**src/rtl/display_clk_pkg.sv**
```systemverilog
// display_clk_pkg: shared state encoding and output count widths for the display clock supervisor
package display_clk_pkg;
  typedef enum logic [2:0] {RESET, WAIT_LOCK, STABLE, RUN, FAULT} state_t;
  localparam int RETRY_W = 4;
  localparam int LOSS_W = 8;
endpackage

```
**src/rtl/display_clock_supervisor_sync_2ff.sv**
```systemverilog
// sync_2ff: generic two-flop synchroniser, async active-low reset to 0
module sync_2ff #(
  parameter int W = 1
) (
  input  logic         i_clk,
  input  logic         i_rst_n,
  input  logic [W-1:0] i_d,
  output logic [W-1:0] o_q
);
  logic [W-1:0] meta_q, sync_q;
  always_ff @(posedge i_clk or negedge i_rst_n) begin
    if (!i_rst_n) begin
      meta_q <= '0;
      sync_q <= '0;
    end else begin
      meta_q <= i_d;
      sync_q <= meta_q;
    end
  end
  assign o_q = sync_q;
endmodule

```
**src/rtl/display_clock_supervisor.sv**
```systemverilog
// display_clock_supervisor: MMCM reset/lock supervision with timeout, bounded retries and loss detection.
// Define DISPLAY_CLK_SUP_STATS_EN to implement the run-time lock-loss counter on o_loss_count.
module display_clock_supervisor
  import display_clk_pkg::*;
#(
  parameter int RST_CYCLES    = 16,
  parameter int LOCK_TIMEOUT  = 100000,
  parameter int STABLE_CYCLES = 1024,
  parameter int MAX_RETRIES   = 3
) (
  input  logic               i_clk,
  input  logic               i_rst_n,
  input  logic               i_locked,
  input  logic               i_restart,
  output logic               o_mmcm_rst,
  output logic               o_clk_ok,
  output logic               o_fault,
  output logic [RETRY_W-1:0] o_retry_count,
  output logic [LOSS_W-1:0]  o_loss_count
);
  localparam int RW = $clog2(RST_CYCLES + 1);
  localparam int TW = $clog2(LOCK_TIMEOUT + 1);
  localparam int SW = $clog2(STABLE_CYCLES + 1);
  localparam logic [RW-1:0] RST_LAST = RW'(RST_CYCLES - 1);
  localparam logic [TW-1:0] TO_LAST = TW'(LOCK_TIMEOUT);
  localparam logic [SW-1:0] STB_LAST = SW'(STABLE_CYCLES - 1);
  localparam logic [RETRY_W-1:0] MAX_R = RETRY_W'(MAX_RETRIES);
  state_t state_q, state_d;
  logic [RW-1:0] rst_cnt_q, rst_cnt_d;
  logic [TW-1:0] to_cnt_q, to_cnt_d;
  logic [SW-1:0] stb_cnt_q, stb_cnt_d;
  logic [RETRY_W-1:0] retry_q, retry_d, retry_inc;
  logic mmcm_rst_q, mmcm_rst_d, clk_ok_q, clk_ok_d, fault_q, fault_d;
  logic lk, waiting, timeout;
  sync_2ff #(.W(1)) u_lock_sync (
    .i_clk  (i_clk),
    .i_rst_n(i_rst_n),
    .i_d    (i_locked),
    .o_q    (lk)
  );
  always_ff @(posedge i_clk or negedge i_rst_n) begin
    if (!i_rst_n) begin
      state_q    <= RESET;
      rst_cnt_q  <= '0;
      to_cnt_q   <= '0;
      stb_cnt_q  <= '0;
      retry_q    <= '0;
      mmcm_rst_q <= 1'b1;
      clk_ok_q   <= 1'b0;
      fault_q    <= 1'b0;
    end else begin
      state_q    <= state_d;
      rst_cnt_q  <= rst_cnt_d;
      to_cnt_q   <= to_cnt_d;
      stb_cnt_q  <= stb_cnt_d;
      retry_q    <= retry_d;
      mmcm_rst_q <= mmcm_rst_d;
      clk_ok_q   <= clk_ok_d;
      fault_q    <= fault_d;
    end
  end
  always_comb begin
    waiting   = state_q == WAIT_LOCK || state_q == STABLE;
    timeout   = waiting && to_cnt_q == TO_LAST;
    retry_inc = &retry_q ? retry_q : retry_q + 1'b1;
    state_d   = i_restart ? RESET :
                timeout ? ((MAX_RETRIES != 0 && retry_inc >= MAX_R) ? FAULT : RESET) :
                state_q == RESET ? (rst_cnt_q == RST_LAST ? WAIT_LOCK : RESET) :
                state_q == WAIT_LOCK ? (lk ? STABLE : WAIT_LOCK) :
                state_q == STABLE ? (!lk ? WAIT_LOCK : stb_cnt_q == STB_LAST ? RUN : STABLE) :
                state_q == RUN ? (lk ? RUN : RESET) : FAULT;
  end
  // Outputs are registered from the next state so they move together with the state register.
  always_comb begin
    rst_cnt_d  = (state_q == RESET && !i_restart) ? rst_cnt_q + 1'b1 : '0;
    to_cnt_d   = (state_d == WAIT_LOCK || state_d == STABLE) ?
                 (state_q == RESET ? '0 : to_cnt_q + 1'b1) : '0;
    stb_cnt_d  = (state_q == STABLE && state_d == STABLE) ? stb_cnt_q + 1'b1 : '0;
    retry_d    = i_restart ? '0 :
                 timeout ? retry_inc :
                 (state_q == STABLE && state_d == RUN) ? '0 : retry_q;
    mmcm_rst_d = state_d == RESET || state_d == FAULT;
    clk_ok_d   = state_d == RUN;
    fault_d    = state_d == FAULT;
  end
  assign o_mmcm_rst    = mmcm_rst_q;
  assign o_clk_ok      = clk_ok_q;
  assign o_fault       = fault_q;
  assign o_retry_count = retry_q;
`ifdef DISPLAY_CLK_SUP_STATS_EN
  logic [LOSS_W-1:0] loss_q, loss_d;
  always_comb
    loss_d = (state_q == RUN && state_d == RESET && !i_restart && !(&loss_q)) ? loss_q + 1'b1 : loss_q;
  always_ff @(posedge i_clk or negedge i_rst_n) begin
    if (!i_rst_n) loss_q <= '0;
    else          loss_q <= loss_d;
  end
  assign o_loss_count = loss_q;
`else
  assign o_loss_count = '0;
`endif
endmodule

```
**config.mk**
```make
export PLATFORM = ihp-sg13g2
export DESIGN_NAME = display_clock_supervisor
export DESIGN_NICKNAME = d
export VERILOG_FILES = /design/src/rtl/display_clk_pkg.sv /design/src/rtl/display_clock_supervisor_sync_2ff.sv /design/src/rtl/display_clock_supervisor.sv
export SDC_FILE = /design/constraint.sdc
export NUM_CORES = 1
export LEC_CHECK = 0
export ABC_AREA = 1
export BUFFER_PORTS_ARGS = -buffer_cell sg13g2_buf_2
export CORE_MARGIN = 20
export CORE_UTILIZATION = 52
export CTS_CLUSTER_SIZE = 5
export DETAILED_ROUTE_END_ITERATION = 8
export PLACE_DENSITY = 0.84
export SETUP_SLACK_MARGIN = 0.2
export SYNTH_ARGS = -nofsm -noshare
export SYNTH_HDL_FRONTEND = slang
export SYNTH_SLANG_ARGS = --single-unit
```
**constraint.sdc**
```tcl
create_clock -name i_clk -period 1.6 [get_ports i_clk]
set_input_delay 0.32 -clock i_clk [delete_from_list [all_inputs] [get_ports i_clk]]
set_output_delay 0.32 -clock i_clk [all_outputs]
set_load 0.1 [all_outputs]
```
**ihp-sg13g2_excerpts/config.mk**
```make
# Some lines of ihp-sg13g2/config.mk
# The design's config.mk overrides what is set with ?=.
export DONT_USE_CELLS += \
sg13g2_lgcp_1 \
sg13g2_sighold \
sg13g2_slgcp_1 \
sg13g2_dfrbp_2
export IO_PLACER_V ?= Metal2
export IO_PLACER_H ?= Metal3
export CORE_MARGIN ?= 17.5
export PLACE_DENSITY ?= 0.65
export MIN_ROUTING_LAYER    ?= Metal2
export MAX_ROUTING_LAYER    ?= Metal5
```
**ihp-sg13g2_excerpts/tech.lef**
```lef
# Some lines of ihp-sg13g2/lef/sg13g2_tech.lef
LAYER Metal2
  TYPE ROUTING ;
  DIRECTION VERTICAL ;
  PITCH 0.48 ;
  WIDTH 0.20 ;
END Metal2
LAYER Metal3
  TYPE ROUTING ;
  DIRECTION HORIZONTAL ;
  PITCH 0.42 ;
  WIDTH 0.20 ;
END Metal3
LAYER Metal4
  TYPE ROUTING ;
  DIRECTION VERTICAL ;
  PITCH 0.48 ;
  WIDTH 0.20 ;
END Metal4
LAYER Metal5
  TYPE ROUTING ;
  DIRECTION HORIZONTAL ;
  PITCH 0.42 ;
  WIDTH 0.20 ;
END Metal5
# Some lines of ihp-sg13g2/lef/sg13g2_stdcell.lef
SITE CoreSite
  CLASS CORE ;
  SIZE 0.48 BY 3.78 ;
END CoreSite
```
**ihp-sg13g2_excerpts/setRC.tcl**
```tcl
# Some lines of ihp-sg13g2/setRC.tcl
# kohm/um and pF/um, for estimates until the routed wires are extracted.
set_layer_rc -layer Metal2 -resistance 2.53519E-03 -capacitance 1.69121E-04
set_layer_rc -layer Metal3 -resistance 1.54329E-03 -capacitance 1.82832E-04
set_layer_rc -layer Metal4 -resistance 6.31424E-04 -capacitance 1.66454E-04
set_layer_rc -layer Metal5 -resistance 6.84051E-04 -capacitance 8.57431E-05
set_wire_rc -signal -resistance 2.07259E-03 -capacitance 1.73072E-04
set_wire_rc -clock -resistance 2.48603E-03 -capacitance 1.44812E-04
```
**ihp-sg13g2_excerpts/cells.lib**
```liberty
/* Excerpt of the cell library that the flow read, with its values unchanged. Cells: for some kinds
   of gate, the type with the most total area after synthesis of run 1. It also covers part of the
   worst setup path after synthesis of run 1. Delay tables are given for some arcs of that path, cut
   to the rows and columns near its slews and loads. Where several tables fit an arc's edges, the
   slowest sets its delay; tables that set no delay on this path are left out. The other tables are
   samples, cut to their first index points. Other cells, attributes and tables are omitted. */
/* ihp-sg13g2/lib/sg13g2_stdcell_typ_1p20V_25C.lib */
library (sg13g2_stdcell_typ_1p20V_25C) {
  delay_model : table_lookup;
  capacitive_load_unit (1,pf);
  leakage_power_unit : "1pW";
  time_unit : "1ns";
  voltage_unit : "1V";
  nom_temperature : 25;
  nom_voltage : 1.2;
  operating_conditions (sg13g2_stdcell_typ_1p20V_25C) {
    process : 1;
    temperature : 25;
    voltage : 1.2;
  }
  lu_table_template (TIMING_DELAY_7x7ds1) {
    variable_1 : input_net_transition;
    variable_2 : total_output_net_capacitance;
  }
  power_lut_template (passive_POWER_7x1ds1) {
    variable_1 : input_transition_time;
  }
  cell (sg13g2_a21oi_1) {
    area : 9.072;
    pin (Y) {
      direction : "output";
      function : "!((A1*A2)+B1)";
      max_capacitance : 0.3;
      timing () {
        related_pin : "B1";
        timing_sense : negative_unate;
        timing_type : combinational;
        when : "(A1 * !A2)";
        cell_rise (TIMING_DELAY_7x7ds1) {
          index_1 ("0.174, 0.3294, 0.6408, 1.263");
          index_2 ("0.001, 0.0234, 0.039");
          values ( \
            "0.0880628, 0.246723, 0.338496", \
            "0.110441, 0.306734, 0.407092", \
            "0.141166, 0.397947, 0.520893", \
            "0.181362, 0.523613, 0.681658" \
          );
        }
      }
    }
    pin (A1) {
      direction : "input";
      capacitance : 0.00301392;
    }
    pin (A2) {
      direction : "input";
      capacitance : 0.00304949;
    }
    pin (B1) {
      direction : "input";
      capacitance : 0.00287829;
    }
  }
  cell (sg13g2_buf_4) {
    area : 14.5152;
    pin (X) {
      direction : "output";
      function : "A";
      max_capacitance : 1.2;
      timing () {
        related_pin : "A";
        timing_sense : positive_unate;
        timing_type : combinational;
        cell_fall (TIMING_DELAY_7x7ds1) {
          index_1 ("0.0186, 0.0966");
          index_2 ("0.001, 0.0936, 0.156");
          values ( \
            "0.0624446, 0.126646, 0.162059", \
            "0.0998451, 0.165055, 0.200625" \
          );
        }
      }
    }
    pin (A) {
      direction : "input";
      capacitance : 0.00370215;
    }
  }
  cell (sg13g2_dfrbpq_1) {
    area : 48.9888;
    cell_leakage_power : 510.516;
    pin (Q) {
      direction : "output";
      function : "IQ";
      max_capacitance : 0.3;
    }
    pin (CLK) {
      direction : "input";
      capacitance : 0.00276968;
      internal_power () {
        rise_power (passive_POWER_7x1ds1) {
          index_1 ("0.0186, 0.0966");
          values ( \
            "0.0110468, 0.0106605" \
          );
        }
      }
    }
    pin (D) {
      direction : "input";
      capacitance : 0.00141962;
    }
    pin (RESET_B) {
      direction : "input";
      capacitance : 0.00508666;
    }
    ff (IQ,IQN) {
      clear : "RESET_B'";
      clocked_on : "CLK";
      next_state : "D";
    }
  }
  cell (sg13g2_nand2_1) {
    area : 7.2576;
    cell_leakage_power : 81.2456;
    pin (Y) {
      direction : "output";
      function : "!(A*B)";
      max_capacitance : 0.3;
      timing () {
        related_pin : "A";
        timing_sense : negative_unate;
        timing_type : combinational;
        cell_fall (TIMING_DELAY_7x7ds1) {
          index_1 ("0.0186, 0.0966, 0.174, 0.3294");
          index_2 ("0.001, 0.0234");
          values ( \
            "0.0301493, 0.124142", \
            "0.0529312, 0.165599", \
            "0.0657727, 0.201198", \
            "0.083334, 0.257155" \
          );
        }
      }
    }
    pin (A) {
      direction : "input";
      capacitance : 0.00288593;
    }
    pin (B) {
      direction : "input";
      capacitance : 0.00297812;
    }
  }
  cell (sg13g2_nor2_1) {
    area : 7.2576;
    cell_leakage_power : 82.9235;
    pin (Y) {
      direction : "output";
      function : "!(A+B)";
      max_capacitance : 0.3;
    }
    pin (A) {
      direction : "input";
      capacitance : 0.00304068;
    }
    pin (B) {
      direction : "input";
      capacitance : 0.00291906;
    }
  }
  cell (sg13g2_nor3_1) {
    area : 9.072;
    pin (Y) {
      direction : "output";
      function : "!(A+B+C)";
      max_capacitance : 0.3;
      timing () {
        related_pin : "B";
        timing_sense : negative_unate;
        timing_type : combinational;
        cell_rise (TIMING_DELAY_7x7ds1) {
          index_1 ("0.0186, 0.0966");
          index_2 ("0.001, 0.0234");
          values ( \
            "0.0713288, 0.270165", \
            "0.0964829, 0.298894" \
          );
        }
      }
    }
    pin (A) {
      direction : "input";
      capacitance : 0.00301098;
    }
    pin (B) {
      direction : "input";
      capacitance : 0.00302226;
    }
    pin (C) {
      direction : "input";
      capacitance : 0.00289876;
    }
  }
}
```
# Word-level counts from Yosys, hierarchy flattened

Cells that the tools add are included.

Multiplexer cells: 20
$add $sub $neg: 4
Order comparisons: 1
Reductions and logical operators: 12
Eq/ne operators: 10

Operators with widths:

| cell                                                 | count |
|---|---|
| 2-to-1 mux 17 bit                                    | 2 |
| 2-to-1 mux 3 bit                                     | 7 |
| adder 17 x 1 -> 17 bit (second input constant)       | 1 |
| == test 17 bit (second input constant)               | 1 |
| 2-to-1 mux 4 bit                                     | 4 |
| == test 3 x 2 -> 1 bit (second input constant)       | 4 |
| adder 11 x 1 -> 11 bit (second input constant)       | 1 |
| == test 11 x 10 -> 1 bit (second input constant)     | 1 |
| 2-to-1 mux 11 bit                                    | 1 |
| == test 3 x 1 -> 1 bit (second input constant)       | 2 |
| zero test 3 bit                                      | 2 |
| 2-to-1 mux 2 bit                                     | 3 |
| adder 5 x 1 -> 5 bit (second input constant)         | 1 |
| == test 5 x 4 -> 1 bit (second input constant)       | 1 |
| 2-to-1 mux 5 bit                                     | 1 |
| adder 4 x 1 -> 4 bit (second input constant)         | 1 |
| >= comparator 4 x 2 -> 1 bit (second input constant) | 1 |
| logical AND 1 bit                                    | 4 |
| AND reduction 4 bit                                  | 1 |
| == test 3 bit (second input constant)                | 1 |
| logical OR 1 bit                                     | 3 |
| nonzero test 3 bit                                   | 1 |
| 2-to-1 mux 1 bit                                     | 2 |
| zero test 1 bit                                      | 1 |

Logic and storage cells: 57
Output and inout port bits: 15
Bits of input ports: 4
Register bits: 45

# Longest topological paths before layout

Gate-level depths: netlist of run 1.

Word-level depth: 13
Depth in mapped cells: 16
Mapped depth without buffers: 15

# By module

From an unflattened synthesis of run 1, not the netlist that was laid out.

Cell total of the unflattened synthesis: 247
Area, all modules: 3837.4 µm²

By module, submodules not included:

| module                   | sequential area each (µm²) | instances | cells an instance | area each (µm²) |
|---|---|---|---|---|
| display_clock_supervisor | 2057.5                     | 1         | 245               | 3739.4 |
| sync_2ff                 | 98.0                       | 1         | 2                 | 98.0 |

# Worst setup path after synthesis of run 1

No wires, ideal clock.

Path kind: reg2reg
Start: register, netlist name o_fault
End: register to_cnt_q[10]
Required time: 1480 ps
Stages on the path, launching flop included: 15
Slack: -49 ps
Period minus slack after synthesis: 1649 ps
Data arrival time: 1529 ps
Path through: dfrbpq_1 a21oi_1 nand2_1 nor3_1 nand3_1 and2_1 buf_1 nand2b_1 nor2b_1 nand2_1 nand2_1 nor2_2 inv_2 buf_4 nor2_1

RTL lines:

| element              | RTL line                       | RTL |
|---|---|---|
| end signal, assigned | display_clock_supervisor.sv:54 | `to_cnt_q <= to_cnt_d;` |
| end, declared        | display_clock_supervisor.sv:30 | `logic [TW-1:0] to_cnt_q, to_cnt_d;` |

# Worst setup path in the final report of run 1

Start: register stb_cnt_q[0]
End: register to_cnt_q[16]

Cells in the longest elaborated chain, start to end: 11

RTL lines:

| element                                                                 | RTL line                       | RTL |
|---|---|---|
| start, declared                                                         | display_clock_supervisor.sv:31 | `logic [SW-1:0] stb_cnt_q, stb_cnt_d;` |
| start signal, assigned                                                  | display_clock_supervisor.sv:55 | `stb_cnt_q <= stb_cnt_d;` |
| == test 11 x 10 -> 1 bit *                                              | display_clock_supervisor.sv:70 | `state_q == STABLE ? (!lk ? WAIT_LOCK : stb_cnt_q == STB_LAST ? RUN : STABLE) :` |
| 2-to-1 mux 1 bit *                                                      | display_clock_supervisor.sv:70 |  |
| 2-to-1 mux 2 bit *                                                      | display_clock_supervisor.sv:70 |  |
| 2-to-1 mux 3 bit *                                                      | display_clock_supervisor.sv:70 |  |
| 2-to-1 mux 3 bit *                                                      | display_clock_supervisor.sv:69 | `state_q == WAIT_LOCK ? (lk ? STABLE : WAIT_LOCK) :` |
| 2-to-1 mux 3 bit *                                                      | display_clock_supervisor.sv:68 | `state_q == RESET ? (rst_cnt_q == RST_LAST ? WAIT_LOCK : RESET) :` |
| 2-to-1 mux 3 bit *                                                      | display_clock_supervisor.sv:67 | `timeout ? ((MAX_RETRIES != 0 && retry_inc >= MAX_R) ? FAULT : RESET) :` |
| 2-to-1 mux 3 bit *                                                      | display_clock_supervisor.sv:66 | `state_d = i_restart ? RESET :` |
| == test 3 x 1 -> 1 bit / == test 3 x 2 -> 1 bit (equally long branches) | display_clock_supervisor.sv:76 | `to_cnt_d = (state_d == WAIT_LOCK \|\| state_d == STABLE) ?` |
| logical OR 1 bit *                                                      | display_clock_supervisor.sv:76 |  |
| 2-to-1 mux 17 bit *                                                     | display_clock_supervisor.sv:76 |  |
| net to_cnt_d[16]                                                        | display_clock_supervisor.sv:30 |  |

The timed path passes the listed nets; every way through them passes the cells marked *.
A chain may end at the register's enable or synchronous reset.

# Cells and area after synthesis of run 1, for the excerpt's cell types

Cells by type:

| library cell     | count | area of all instances (µm²) |
|---|---|---|
| dfrbpq_1         | 44    | 2155.5 |
| nor2_1           | 39    | 283.0 |
| nand2_1          | 35    | 254.0 |
| nor3_1           | 20    | 181.4 |
| a21oi_1          | 6     | 54.4 |
| buf_4            | 1     | 14.5 |
| other types (17) | 102   | 894.5 |
| all cells        | 247   | 3837.4 |

# Worst setup path after synthesis of run 1, arc by arc

No wires, ideal clock.

Path kind: reg2reg
Clock arrival at the launching flip-flop: 0.0000 ns

Arcs:

| library cell | timing arc | edge in and out | input slew (ns) | output load (pF) | arc delay (ns) | arrival at the output (ns) |
|---|---|---|---|---|---|---|
| dfrbpq_1     | CLK -> Q   | rise -> fall    | 0.0000          | 0.1117           | 0.3957         | 0.3957 |
| a21oi_1      | B1 -> Y    | fall -> rise    | 0.3424          | 0.0029           | 0.1288         | 0.5245 |
| nand2_1      | A -> Y     | rise -> fall    | 0.1019          | 0.0089           | 0.0940         | 0.6186 |
| nor3_1       | B -> Y     | fall -> rise    | 0.0748          | 0.0031           | 0.1085         | 0.7270 |
| nand3_1      | B -> Y     | rise -> fall    | 0.0869          | 0.0048           | 0.1000         | 0.8270 |
| and2_1       | A -> X     | fall -> fall    | 0.0705          | 0.0022           | 0.0818         | 0.9088 |
| buf_1        | A -> X     | fall -> fall    | 0.0200          | 0.0198           | 0.0997         | 1.0085 |
| nand2b_1     | B -> Y     | fall -> rise    | 0.0694          | 0.0060           | 0.0601         | 1.0686 |
| nor2b_1      | A -> Y     | rise -> fall    | 0.0483          | 0.0100           | 0.0546         | 1.1232 |
| nand2_1      | B -> Y     | fall -> rise    | 0.0453          | 0.0058           | 0.0504         | 1.1736 |
| nand2_1      | A -> Y     | rise -> fall    | 0.0486          | 0.0058           | 0.0608         | 1.2344 |
| nor2_2       | A -> Y     | fall -> rise    | 0.0504          | 0.0206           | 0.1099         | 1.3443 |
| inv_2        | A -> Y     | rise -> fall    | 0.1077          | 0.0095           | 0.0515         | 1.3958 |
| buf_4        | A -> X     | fall -> fall    | 0.0356          | 0.0284           | 0.0897         | 1.4855 |
| nor2_1       | B -> Y     | fall -> rise    | 0.0368          | 0.0014           | 0.0433         | 1.5288 |

Data arrival time: 1.5288 ns
Required time: 1.4796 ns
Slack: -0.0491 ns

==> flow_metrics.env, run 1 <==
export IMPL_total_leakage_power_nw=174
export IMPL_cts_root_buf="buf_4"
export IMPL_pin_count=19
export IMPL_synth_avg_cell_area_sq_um=15.5
export IMPL_critPathMaxFanout=5
export IMPL_comb_power_share_pct=3.4
export IMPL_syn_to_final_growth_pct=24.3
export IMPL_taps=0
export IMPL_nets=325
export IMPL_post_route_min_period_ps=1470
export IMPL_p_int_mw=1.72
export IMPL_hold_start="i_locked"
export IMPL_worst_clock_skew_ps=5.88
export IMPL_maxCapViolCount=0
export IMPL_rr_worst_depth=13
export IMPL_hold_viol=0
export IMPL_routed_wl_metal4_um=306
export IMPL_metal3_length_um=2470
export IMPL_irDropWorstVdd_uv=4080
export IMPL_pwr_share_clk_pct=22.7
export IMPL_fp_dieW_um=126
export IMPL_cts_tree="built"
export IMPL_fin_util_pct=67.1
export IMPL_dp_cells=268
export IMPL_run_status="finished, final reports clean"
export IMPL_fin_crit_sh_pct=92.1
export IMPL_clock_path_buffers=2
export IMPL_track_usage_pct=5.61
export IMPL_n_fill_cell=331
export IMPL_hold_path_cell_count=1
export IMPL_gp_congestion=0.488
export IMPL_setup_viol=0
export IMPL_worst_setup_path_end_kind="flop"
export IMPL_reg2reg_slack_ps=130
export IMPL_synthCells=247
export IMPL_chipHeight_um=126
export IMPL_slowest_stage="dfrbpq_2"
export IMPL_swShare_pct=14.9
export IMPL_layout_commonest_cell="buf_1"
export IMPL_antenna_found_initial=0
export IMPL_numPortBuffers=10
export IMPL_drc=0
export IMPL_power_switching_mw=0.301
export IMPL_fin_setup_tns_ps=0
export IMPL_grt_ovfl_total=0
export IMPL_die_area_sq_um=15900
export IMPL_yosys_register_bits=44
export IMPL_cts_sinks=44
export IMPL_cts_hold_repair_buffers=0
export IMPL_ant_nets=0
export IMPL_whs_ps=178
export IMPL_fmaxAchievable_ghz=0.679
export IMPL_hold_class="input pin to flop"
export IMPL_row_count=22
export IMPL_viasPerCell=5.45
export IMPL_grt_pass1_vias=1658
export IMPL_arrival_ps=1580
export IMPL_n_antenna_cell=0
export IMPL_core_sq_um=7110
export IMPL_reg2reg_from="stb_cnt_q[0]"
export IMPL_grt_start_max_net_pins=9
export IMPL_seqPwrFrac_pct=73.9
export IMPL_ys_seq_area_share_pct=56.2
export IMPL_fin_total_pwr_mw=2.02
export IMPL_rsz0062_at_grt="true"
export IMPL_final_cell_mix="buf_1, inv_1, dfrbpq_1"
export IMPL_hold_end="u_lock_sync.meta_q"
export IMPL_drv_slew=0
export IMPL_power_density_nw_per_um2=424
export IMPL_htreeDepth=3
export IMPL_relSlewSlack_pct=90.5
export IMPL_vias=1765
export IMPL_layout_drive_gt1_share_pct=28.4
export IMPL_path_class="flop to flop"
export IMPL_cts_inserted_buffers=9
export IMPL_r2r_end="to_cnt_q[16]"
export IMPL_crit_required_ps=1710
export IMPL_drtIter0Drc=79
export IMPL_grt_pass1_wl_um=9780
export IMPL_worst_setup_path_start_kind="flop"
export IMPL_synth_warnings=1
export IMPL_finalWirelength_um=6790
export IMPL_syn_area_sq_um=3840
export IMPL_metal2Wirelength_um=4020
export IMPL_max_stage_delay_ps=200
export IMPL_crit_path_cell_trace="nand2_2, nor2b_2, nand2_2, nor2b_2, nand3_1, nor3_2, nand4_1, nand2_2, a21oi_2, nor2_2, buf_8, nand2_1, nor2b_2"
export IMPL_insertion_delay_ps=230
export IMPL_fin_cells=324
export IMPL_dr_pass1_iters=4
export IMPL_initial_utilization_pct=54.0
export IMPL_hpwl_um=4340
export IMPL_synth_cell_types=23
export IMPL_wire_per_inst_um=21.0
export IMPL_drv_fanout=0
export IMPL_clkSlewWorstSetupHoldPaths_ps=40
export IMPL_tightest_slew_ps=238
## how the worst max path moves through the flow
stage	startpoint	to	cells past startpoint
floorplan	to_cnt_q[0]	to_cnt_q[16]	9
global placement	to_cnt_q[9]	to_cnt_q[8]	13
detailed placement	stb_cnt_q[1]	to_cnt_q[16]	13
CTS	state_q[1]	to_cnt_q[8]	14
global route	stb_cnt_q[0]	to_cnt_q[16]	13
finish	stb_cnt_q[0]	to_cnt_q[16]	13
## sequential cells by signal, indices dropped and copies added (netlist names)
signal and count:
o_retry_count 4, state_q 2, stb_cnt_q 11, u_lock_sync.o_q 1
to_cnt_q 17, o_clk_ok 1, o_mmcm_rst 1, rst_cnt_q 5
o_fault 1, u_lock_sync.meta_q 1
## what timing repair did
item / CTS / global route
pin swaps: 9 / 15
setup endpoints to repair: 29 / 32
resized for setup: 12 / 32
setup buffers: 25 / 17
## worst max-delay path: cells and delay by family, from the launching register on
| family | cells | cell delay, ps |
|---|---|---|
| and+or+nand+nor | 11 | 970 |
| AOI/OAI and AO/OA | 1 | 80 |
| buffers and inverters | 1 | 110 |
| DFF | 1 | 200 |
## Yosys cell counts (all sizes together)
| cell type | count | area share, % |
|---|---|---|
| nand2 | 36 | 6.9 |
| xnor2 | 10 | 3.8 |
| nor2 | 40 | 7.7 |
| nor4 | 3 | 0.85 |
| dfrbpq | 44 | 56 |
| nor2b | 4 | 1.2 |
| inv | 36 | 5.2 |
| nand3 | 9 | 2.1 |
| tielo | 1 | 0.19 |
| nand4 | 6 | 1.7 |
| a21oi | 6 | 1.4 |
| and2 | 4 | 0.95 |
| a22oi | 1 | 0.28 |
| nand2b | 4 | 0.95 |
| nor3 | 24 | 6.4 |
| o21ai | 8 | 1.9 |
| buf | 11 | 2.3 |
## power by group through the flow
stage / combinational, mW / clock (mW) / sequential (mW)
final: 0.0686 / 0.460 / 1.49
after global routing: 0.0728 / 0.505 / 1.49
after CTS: 0.0670 / 0.468 / 1.49
after detailed placement: 0.0668 / 0 / 1.51
after global placement: 0.0656 / 0 / 1.51
after floorplan: 0.0503 / 0 / 1.51
## logic make-up (layout without fill, tap and decap cells)
logic type             count (synthesis)  after routing  synth area share [%]
AO/OA/AOI/OAI                         15             15                  3.59
buffers and inverters                 47            117                  7.47
XOR/XNOR                              10             10                  3.78
AND/OR/NAND/NOR                      130            130                  28.8
other                                  1              8                 0.189
flip-flops                            44             44                  56.2
## layer usage
metal | GRT usage (%) | vias to the layer above | share of wire (%)
Metal5 | 0 | - | 0
Metal3 | 8.54 | 53 | 36
Metal4 | 0 | 0 | 4.5
Metal1 | - | 957 | -
Metal2 | 14.7 | 755 | 59
## per-stage QoR
stage | cell area, sq um | worst slack [ps]
3_3_place_gp | 4090 | 100
6_report | 4770 | 127
4_1_cts | 4490 | 199
3_5_place_dp | 4090 | 59.7
5_1_grt | 4770 | 18.8
2_1_floorplan | 3980 | 128
## area by class of cell
cell class / count / area, sq um / share of cell area, %
Tie cell: 8 / 58.1 / 1.22
Sequential cell: 44 / 2180 / 45.6
Inverter: 36 / 209 / 4.38
Clock inverter: 4 / 21.8 / 0.457
Multi-Input combinational cell: 155 / 1580 / 33.2
Clock buffer: 10 / 138 / 2.89
Timing Repair Buffer: 67 / 584 / 12.3
Power figures use the tool's default switching activity.
==> run 2, diff against run 1 <==
--- a/config.mk
+++ b/config.mk
@@ -7,9 +7,10 @@
 export LEC_CHECK = 0
 export ABC_AREA = 1
 export BUFFER_PORTS_ARGS = -buffer_cell sg13g2_buf_2
+export CORE_ASPECT_RATIO = 1.5
 export CORE_MARGIN = 20
 export CORE_UTILIZATION = 52
-export CTS_CLUSTER_SIZE = 5
+export CTS_CLUSTER_SIZE = 4
 export DETAILED_ROUTE_END_ITERATION = 8
 export PLACE_DENSITY = 0.84
 export SETUP_SLACK_MARGIN = 0.2
==> flow_metrics.env, run 2 (synthesized netlist as in run 1, its figures left out) <==
export IMPL_arrival_ps=1580
export IMPL_final_cell_mix="buf_1, dfrbpq_1, inv_1"
export IMPL_drv_slew=0
export IMPL_run_status="finished, final reports clean"
export IMPL_post_route_min_period_ps=1470
export IMPL_cts_tree="built"
export IMPL_hold_viol=0
export IMPL_path_class="flop to flop"
export IMPL_rsz0062_at_grt="true"
export IMPL_fin_area_sq_um=4750
export IMPL_initial_utilization_pct=54.0
export IMPL_irDropWorstVdd_uv=3570
export IMPL_antenna_found_initial=0
export IMPL_taps=0
export IMPL_max_stage_delay_ps=190
export IMPL_total_leakage_power_nw=171
export IMPL_path_delay_family="simple AND/OR/NAND/NOR gates"
export IMPL_worst_setup_path_start_kind="flop"
export IMPL_relSlewSlack_pct=87.8
export IMPL_maxCapViolCount=0
export IMPL_clock_path_buffers=2
export IMPL_fp_dieW_um=110
export IMPL_viasPerCell=5.58
export IMPL_drv_fanout=0
export IMPL_gp_congestion=0.489
export IMPL_dr_pass1_iters=5
export IMPL_vias=1790
export IMPL_fin_setup_tns_ps=0
export IMPL_critPathMaxFanout=5
export IMPL_fmaxAchievable_ghz=0.682
export IMPL_layout_commonest_cell="buf_1"
export IMPL_critPathBufInv=2
export IMPL_nets=322
export IMPL_grt_ovfl_total=0
export IMPL_power_density_nw_per_um2=425
export IMPL_cts_inserted_buffers=9
export IMPL_finalWirelength_um=6490
export IMPL_fin_crit_sh_pct=91.6
export IMPL_cts_hold_repair_buffers=0
export IMPL_crit_required_ps=1710
export IMPL_grt_pass1_vias=1674
export IMPL_clkSlewWorstSetupHoldPaths_ps=40
export IMPL_largest_reg_flops=17
export IMPL_worst_clock_skew_ps=4.57
export IMPL_n_fill_cell=345
export IMPL_drtIter0Drc=130
export IMPL_crit_path_cell_trace="nand2_2, nor2b_2, nand2_2, nor2b_2, nand3_1, buf_1, nor3_2, nand4_1, nand2_2, a21oi_2, nor2_2, buf_8, nand2_1, nor2_1"
export IMPL_fin_total_pwr_mw=2.02
export IMPL_hold_class="input pin to flop"
export IMPL_n_antenna_cell=0
export IMPL_drc=0
export IMPL_row_count=27
export IMPL_insertion_delay_ps=230
export IMPL_grt_start_max_net_pins=9
export IMPL_slowest_stage="dfrbpq_2"
export IMPL_numPortBuffers=10
export IMPL_grt_pass1_wl_um=9870
export IMPL_worst_setup_path_end_kind="flop"
export IMPL_layout_drive_gt1_share_pct=28.3
export IMPL_crit_top_cell="nand2_2"
export IMPL_die_area_sq_um=16000
export IMPL_syn_to_final_growth_pct=23.7
export IMPL_hpwl_um=4280
export IMPL_core_sq_um=7100
export IMPL_largest_register="to_cnt_q"
export IMPL_htreeDepth=3
export IMPL_pin_count=19
export IMPL_ant_nets=0
export IMPL_cts_root_buf="buf_4"
export IMPL_chipHeight_um=145
export IMPL_setup_viol=0
export IMPL_tightest_slew_ps=305
export IMPL_reg_top3="to_cnt_q: 17 flops, stb_cnt_q: 11 flops, rst_cnt_q: 5 flops"
export IMPL_track_usage_pct=5.61
export IMPL_cts_sinks=44
export IMPL_place_area_sq_um=4100
export IMPL_wire_per_inst_um=20.2
export IMPL_fin_util_pct=66.8
[run 2: changes by cell type in the layout (fill, tap and decap cells not counted), sizes merged]
cell  delta
buf      -3
[run 2: repair_timing]
| action | 4_1_cts | 5_1_grt |
|---|---|---|
| setup endpoints to repair | 29 | 31 |
| setup buffers | 23 | 15 |
| gates resized for setup | 8 | 36 |
| pin swaps | 12 | 5 |
[run 2: final timing paths]
| kind | start | to | slack (ps) | depth (start not counted) |
|---|---|---|---|---|
| worst min register to register | u_lock_sync.meta_q | u_lock_sync.o_q | 200 | 0 |
| worst min-delay path | i_locked | u_lock_sync.meta_q | 180 | 1 |
| max in group asynchronous | i_rst_n | stb_cnt_q[7] | 790 | 3 |
| worst max-delay path | stb_cnt_q[1] | to_cnt_q[3] | 130 | 14 |
| worst max register to register | stb_cnt_q[1] | to_cnt_q[3] | 130 | 14 |
| min in group asynchronous | i_rst_n | u_lock_sync.meta_q | 290 | 1 |
[run 2: final cells by class]
type / count / area, sq um / area share (%)
Sequential cell: 44 / 2170 / 45.7
Multi-Input combinational cell: 155 / 1580 / 33.3
Timing Repair Buffer: 64 / 572 / 12.0
Inverter: 36 / 209 / 4.40
Clock buffer: 10 / 138 / 2.91
Tie cell: 8 / 58.1 / 1.22
Clock inverter: 4 / 21.8 / 0.459
[run 2: routing by layer]
| layer | GRT usage (%) | wire length [um] | share of wire [%] |
|---|---|---|---|
| Metal2 | 16.6 | 3880 | 60 |
| Metal3 | 6.81 | 2150 | 33 |
| Metal4 | 0.357 | 449 | 6.9 |
| Metal5 | 0 | 0 | 0 |
[run 2: per-stage QoR]
step | cells | setup WS (ps) | hold WS (ps)
6_report | 321 | 134 | 177
3_5_place_dp | 269 | 88.8 | 192
5_1_grt | 321 | 45.8 | 146
2_1_floorplan | 254 | 128 | 184
4_1_cts | 306 | 183 | 167
3_3_place_gp | 269 | 159 | 192
[run 2: where the power goes]
part | switching (mW) | internal (mW)
logic | 0.0586 | 0.00844
clock network | 0.238 | 0.221
registers | 0.00220 | 1.49
total | 0.299 | 1.72
==> run 3, diff against run 2 <==
--- a/config.mk
+++ b/config.mk
@@ -5,14 +5,13 @@
 export SDC_FILE = /design/constraint.sdc
 export NUM_CORES = 1
 export LEC_CHECK = 0
-export ABC_AREA = 1
 export BUFFER_PORTS_ARGS = -buffer_cell sg13g2_buf_2
 export CORE_ASPECT_RATIO = 1.5
 export CORE_MARGIN = 20
-export CORE_UTILIZATION = 52
+export CORE_UTILIZATION = 53
 export CTS_CLUSTER_SIZE = 4
 export DETAILED_ROUTE_END_ITERATION = 8
-export PLACE_DENSITY = 0.84
+export PLACE_DENSITY = 0.85
 export SETUP_SLACK_MARGIN = 0.2
 export SYNTH_ARGS = -nofsm -noshare
 export SYNTH_HDL_FRONTEND = slang
==> flow_metrics.env, run 3 <==
export IMPL_run_status="finished, final reports clean"
export IMPL_dp_cells=234
export IMPL_synth_cell_types=29
export IMPL_clkSlewWorstSetupHoldPaths_ps=50
export IMPL_largest_reg_flops=17
export IMPL_critPathMaxFanout=8
export IMPL_crit_path_cell_trace="nor2b_1, nand3b_1, or3_1, and3_1, buf_2, nor4_2"
export IMPL_synth_ff_type="dfrbpq_1"
export IMPL_largest_register="to_cnt_q"
export IMPL_drv_fanout=0
export IMPL_reg2reg_slack_ps=220
export IMPL_cts_tree="built"
export IMPL_fin_total_pwr_mw=2.03
export IMPL_track_usage_pct=5.51
export IMPL_crit_required_ps=1690
export IMPL_fin_setup_tns_ps=0
export IMPL_slowest_stage="dfrbpq_1"
export IMPL_maxCapViolCount=0
export IMPL_cts_root_buf="buf_4"
export IMPL_dr_pass1_iters=4
export IMPL_syn_area_sq_um=4120
export IMPL_n_antenna_cell=0
export IMPL_max_stage_delay_ps=260
export IMPL_hold_end="u_lock_sync.meta_q"
export IMPL_irDropWorstVdd_uv=2780
export IMPL_taps=0
export IMPL_reg_top3="to_cnt_q: 17 flops, stb_cnt_q: 11 flops, rst_cnt_q: 5 flops"
export IMPL_layout_commonest_cell="dfrbpq_1"
export IMPL_synthCells=217
export IMPL_ys_seq_area_share_pct=52.3
export IMPL_die_area_sq_um=16600
export IMPL_synth_area_top_cells="dfrbpq_1, xor2_1, nor4_2, and4_1, nor2_1"
export IMPL_worst_setup_path_start_kind="flop"
export IMPL_n_fill_cell=395
export IMPL_viasPerCell=6.40
export IMPL_power_density_nw_per_um2=466
export IMPL_insertion_delay_ps=230
export IMPL_hold_viol=0
export IMPL_drtIter0Drc=102
export IMPL_core_sq_um=7300
export IMPL_layout_drive_gt1_share_pct=16.1
export IMPL_nets=250
export IMPL_synth_warnings=1
export IMPL_row_count=27
export IMPL_synth_top_cell_area_share_pct=52.3
export IMPL_numPortBuffers=10
export IMPL_htreeDepth=3
export IMPL_syn_to_final_growth_pct=5.81
export IMPL_hpwl_um=4460
export IMPL_reg2reg_from="state_q[1]"
export IMPL_grt_pass1_vias=1535
export IMPL_ant_nets=0
export IMPL_grt_start_max_net_pins=9
export IMPL_fin_cells=248
export IMPL_cts_sinks=44
export IMPL_grt_pass1_wl_um=9890
export IMPL_worst_clock_skew_ps=6.58
export IMPL_pin_count=19
export IMPL_multiInputGateArea_sq_um=1730
export IMPL_wire_per_inst_um=24.8
export IMPL_grt_ovfl_total=0
export IMPL_ys_top_cells_by_count="dfrbpq_1, xor2_1, nor2_1"
export IMPL_yosysMostFrequentCell="dfrbpq_1"
export IMPL_hold_path_cell_count=1
export IMPL_chipHeight_um=148
export IMPL_worst_setup_path_end_kind="flop"
export IMPL_fin_crit_sh_pct=86.5
export IMPL_cts_hold_repair_buffers=0
export IMPL_rsz0062_at_grt="true"
export IMPL_hold_start="i_locked"
export IMPL_register_area_sq_um=2160
export IMPL_hold_class="input pin to flop"
export IMPL_initial_utilization_pct=56.5
export IMPL_relSlewSlack_pct=85.5
export IMPL_yosys_area_top_type="dfrbpq_1"
export IMPL_total_leakage_power_nw=197
export IMPL_finalWirelength_um=6150
export IMPL_antenna_found_initial=0
export IMPL_fmaxAchievable_ghz=0.722
export IMPL_tightest_slew_ps=365
export IMPL_cts_inserted_buffers=9
export IMPL_synth_avg_cell_area_sq_um=19.0
export IMPL_arrival_ps=1480
export IMPL_path_class="flop to flop"
export IMPL_fp_dieW_um=112
export IMPL_final_cell_mix="dfrbpq_1, xor2_1, nor2_1"
export IMPL_vias=1588
export IMPL_r2r_end="to_cnt_q[15]"
export IMPL_post_route_min_period_ps=1380
export IMPL_rr_worst_depth=6
export IMPL_drv_slew=0
export IMPL_drc=0
export IMPL_yosys_register_bits=44
export IMPL_gp_congestion=0.472
export IMPL_clock_path_buffers=2
export IMPL_setup_viol=0
[run 3: cell count changes after synthesis, sizes merged, moves of 4 or more]
cell | before | now
and4 | 0 | 11
buf | 11 | 17
inv | 36 | 5
nand2 | 36 | 13
nand3 | 9 | 14
nor2 | 40 | 21
nor3 | 24 | 5
nor4 | 3 | 20
o21ai | 8 | 2
or3 | 0 | 4
xor2 | 0 | 22
[run 3: logic make-up after synthesis]
group / share of synthesized area (%)
flops: 52.3
xor+xnor: 11.3
compound gates: 2.99
simple gates: 27.7
other cells: 0.176
buf+inv: 5.59
[run 3: how the worst max path moves through the flow]
stage / end / from / depth (start not counted)
2_1_floorplan: to_cnt_q[10] / o_fault / 7
3_3_place_gp: to_cnt_q[8] / stb_cnt_q[4] / 6
3_5_place_dp: to_cnt_q[11] / stb_cnt_q[4] / 6
4_1_cts: to_cnt_q[9] / stb_cnt_q[4] / 6
5_1_grt: to_cnt_q[9] / state_q[1] / 6
6_report: to_cnt_q[15] / state_q[1] / 6
[run 3: what timing repair did]
action | 4_1_cts | 5_1_grt
pin swaps | 0 | 1
resized for setup | 2 | 3
setup buffers | 0 | 1
hold endpoints to repair | 0 | 0
endpoints found under the setup margin | 10 | 14
[run 3: cell type report]
type                            count  area share, %
Timing Repair Buffer               28           5.41
Multi-Input combinational cell    150           39.7
Tie cell                            8           1.33
Clock inverter                      4          0.499
Sequential cell                    44           49.5
Clock buffer                        9           3.00
Inverter                            5          0.624
[run 3: stage by stage]
step	cell area, sq um	utilization, %	setup WS [ps]	hold slack [ps]
2_1_floorplan	4170	-	289	184
3_3_place_gp	4190	57.4	230	185
3_5_place_dp	4190	57.4	184	184
4_1_cts	4350	59.6	235	163
5_1_grt	4360	59.8	136	143
6_report	4360	59.8	216	174
[run 3: power breakdown]
part / total, mW / switching [mW] / internal, mW
clock network: 0.460 / 0.246 / 0.214
registers: 1.50 / 0.00521 / 1.49
logic: 0.0762 / 0.0647 / 0.0115
[run 3: layer usage]
layer / global-route usage [%] / up-vias / part of all wire [%] / routed length [um]
Metal1: - / 843 / - / -
Metal2: 16.9 / 715 / 64 / 3930
Metal3: 6.55 / 30 / 34 / 2100
Metal4: 0 / 0 / 1.9 / 117
Metal5: 0 / - / 0 / 0
[run 3: critical path: cells and delay by family, from the launching register on]
kind,cells,cell delay [ps]
AND/OR/NAND/NOR,5,830
flip-flops,1,260
buffers and inverters,1,150
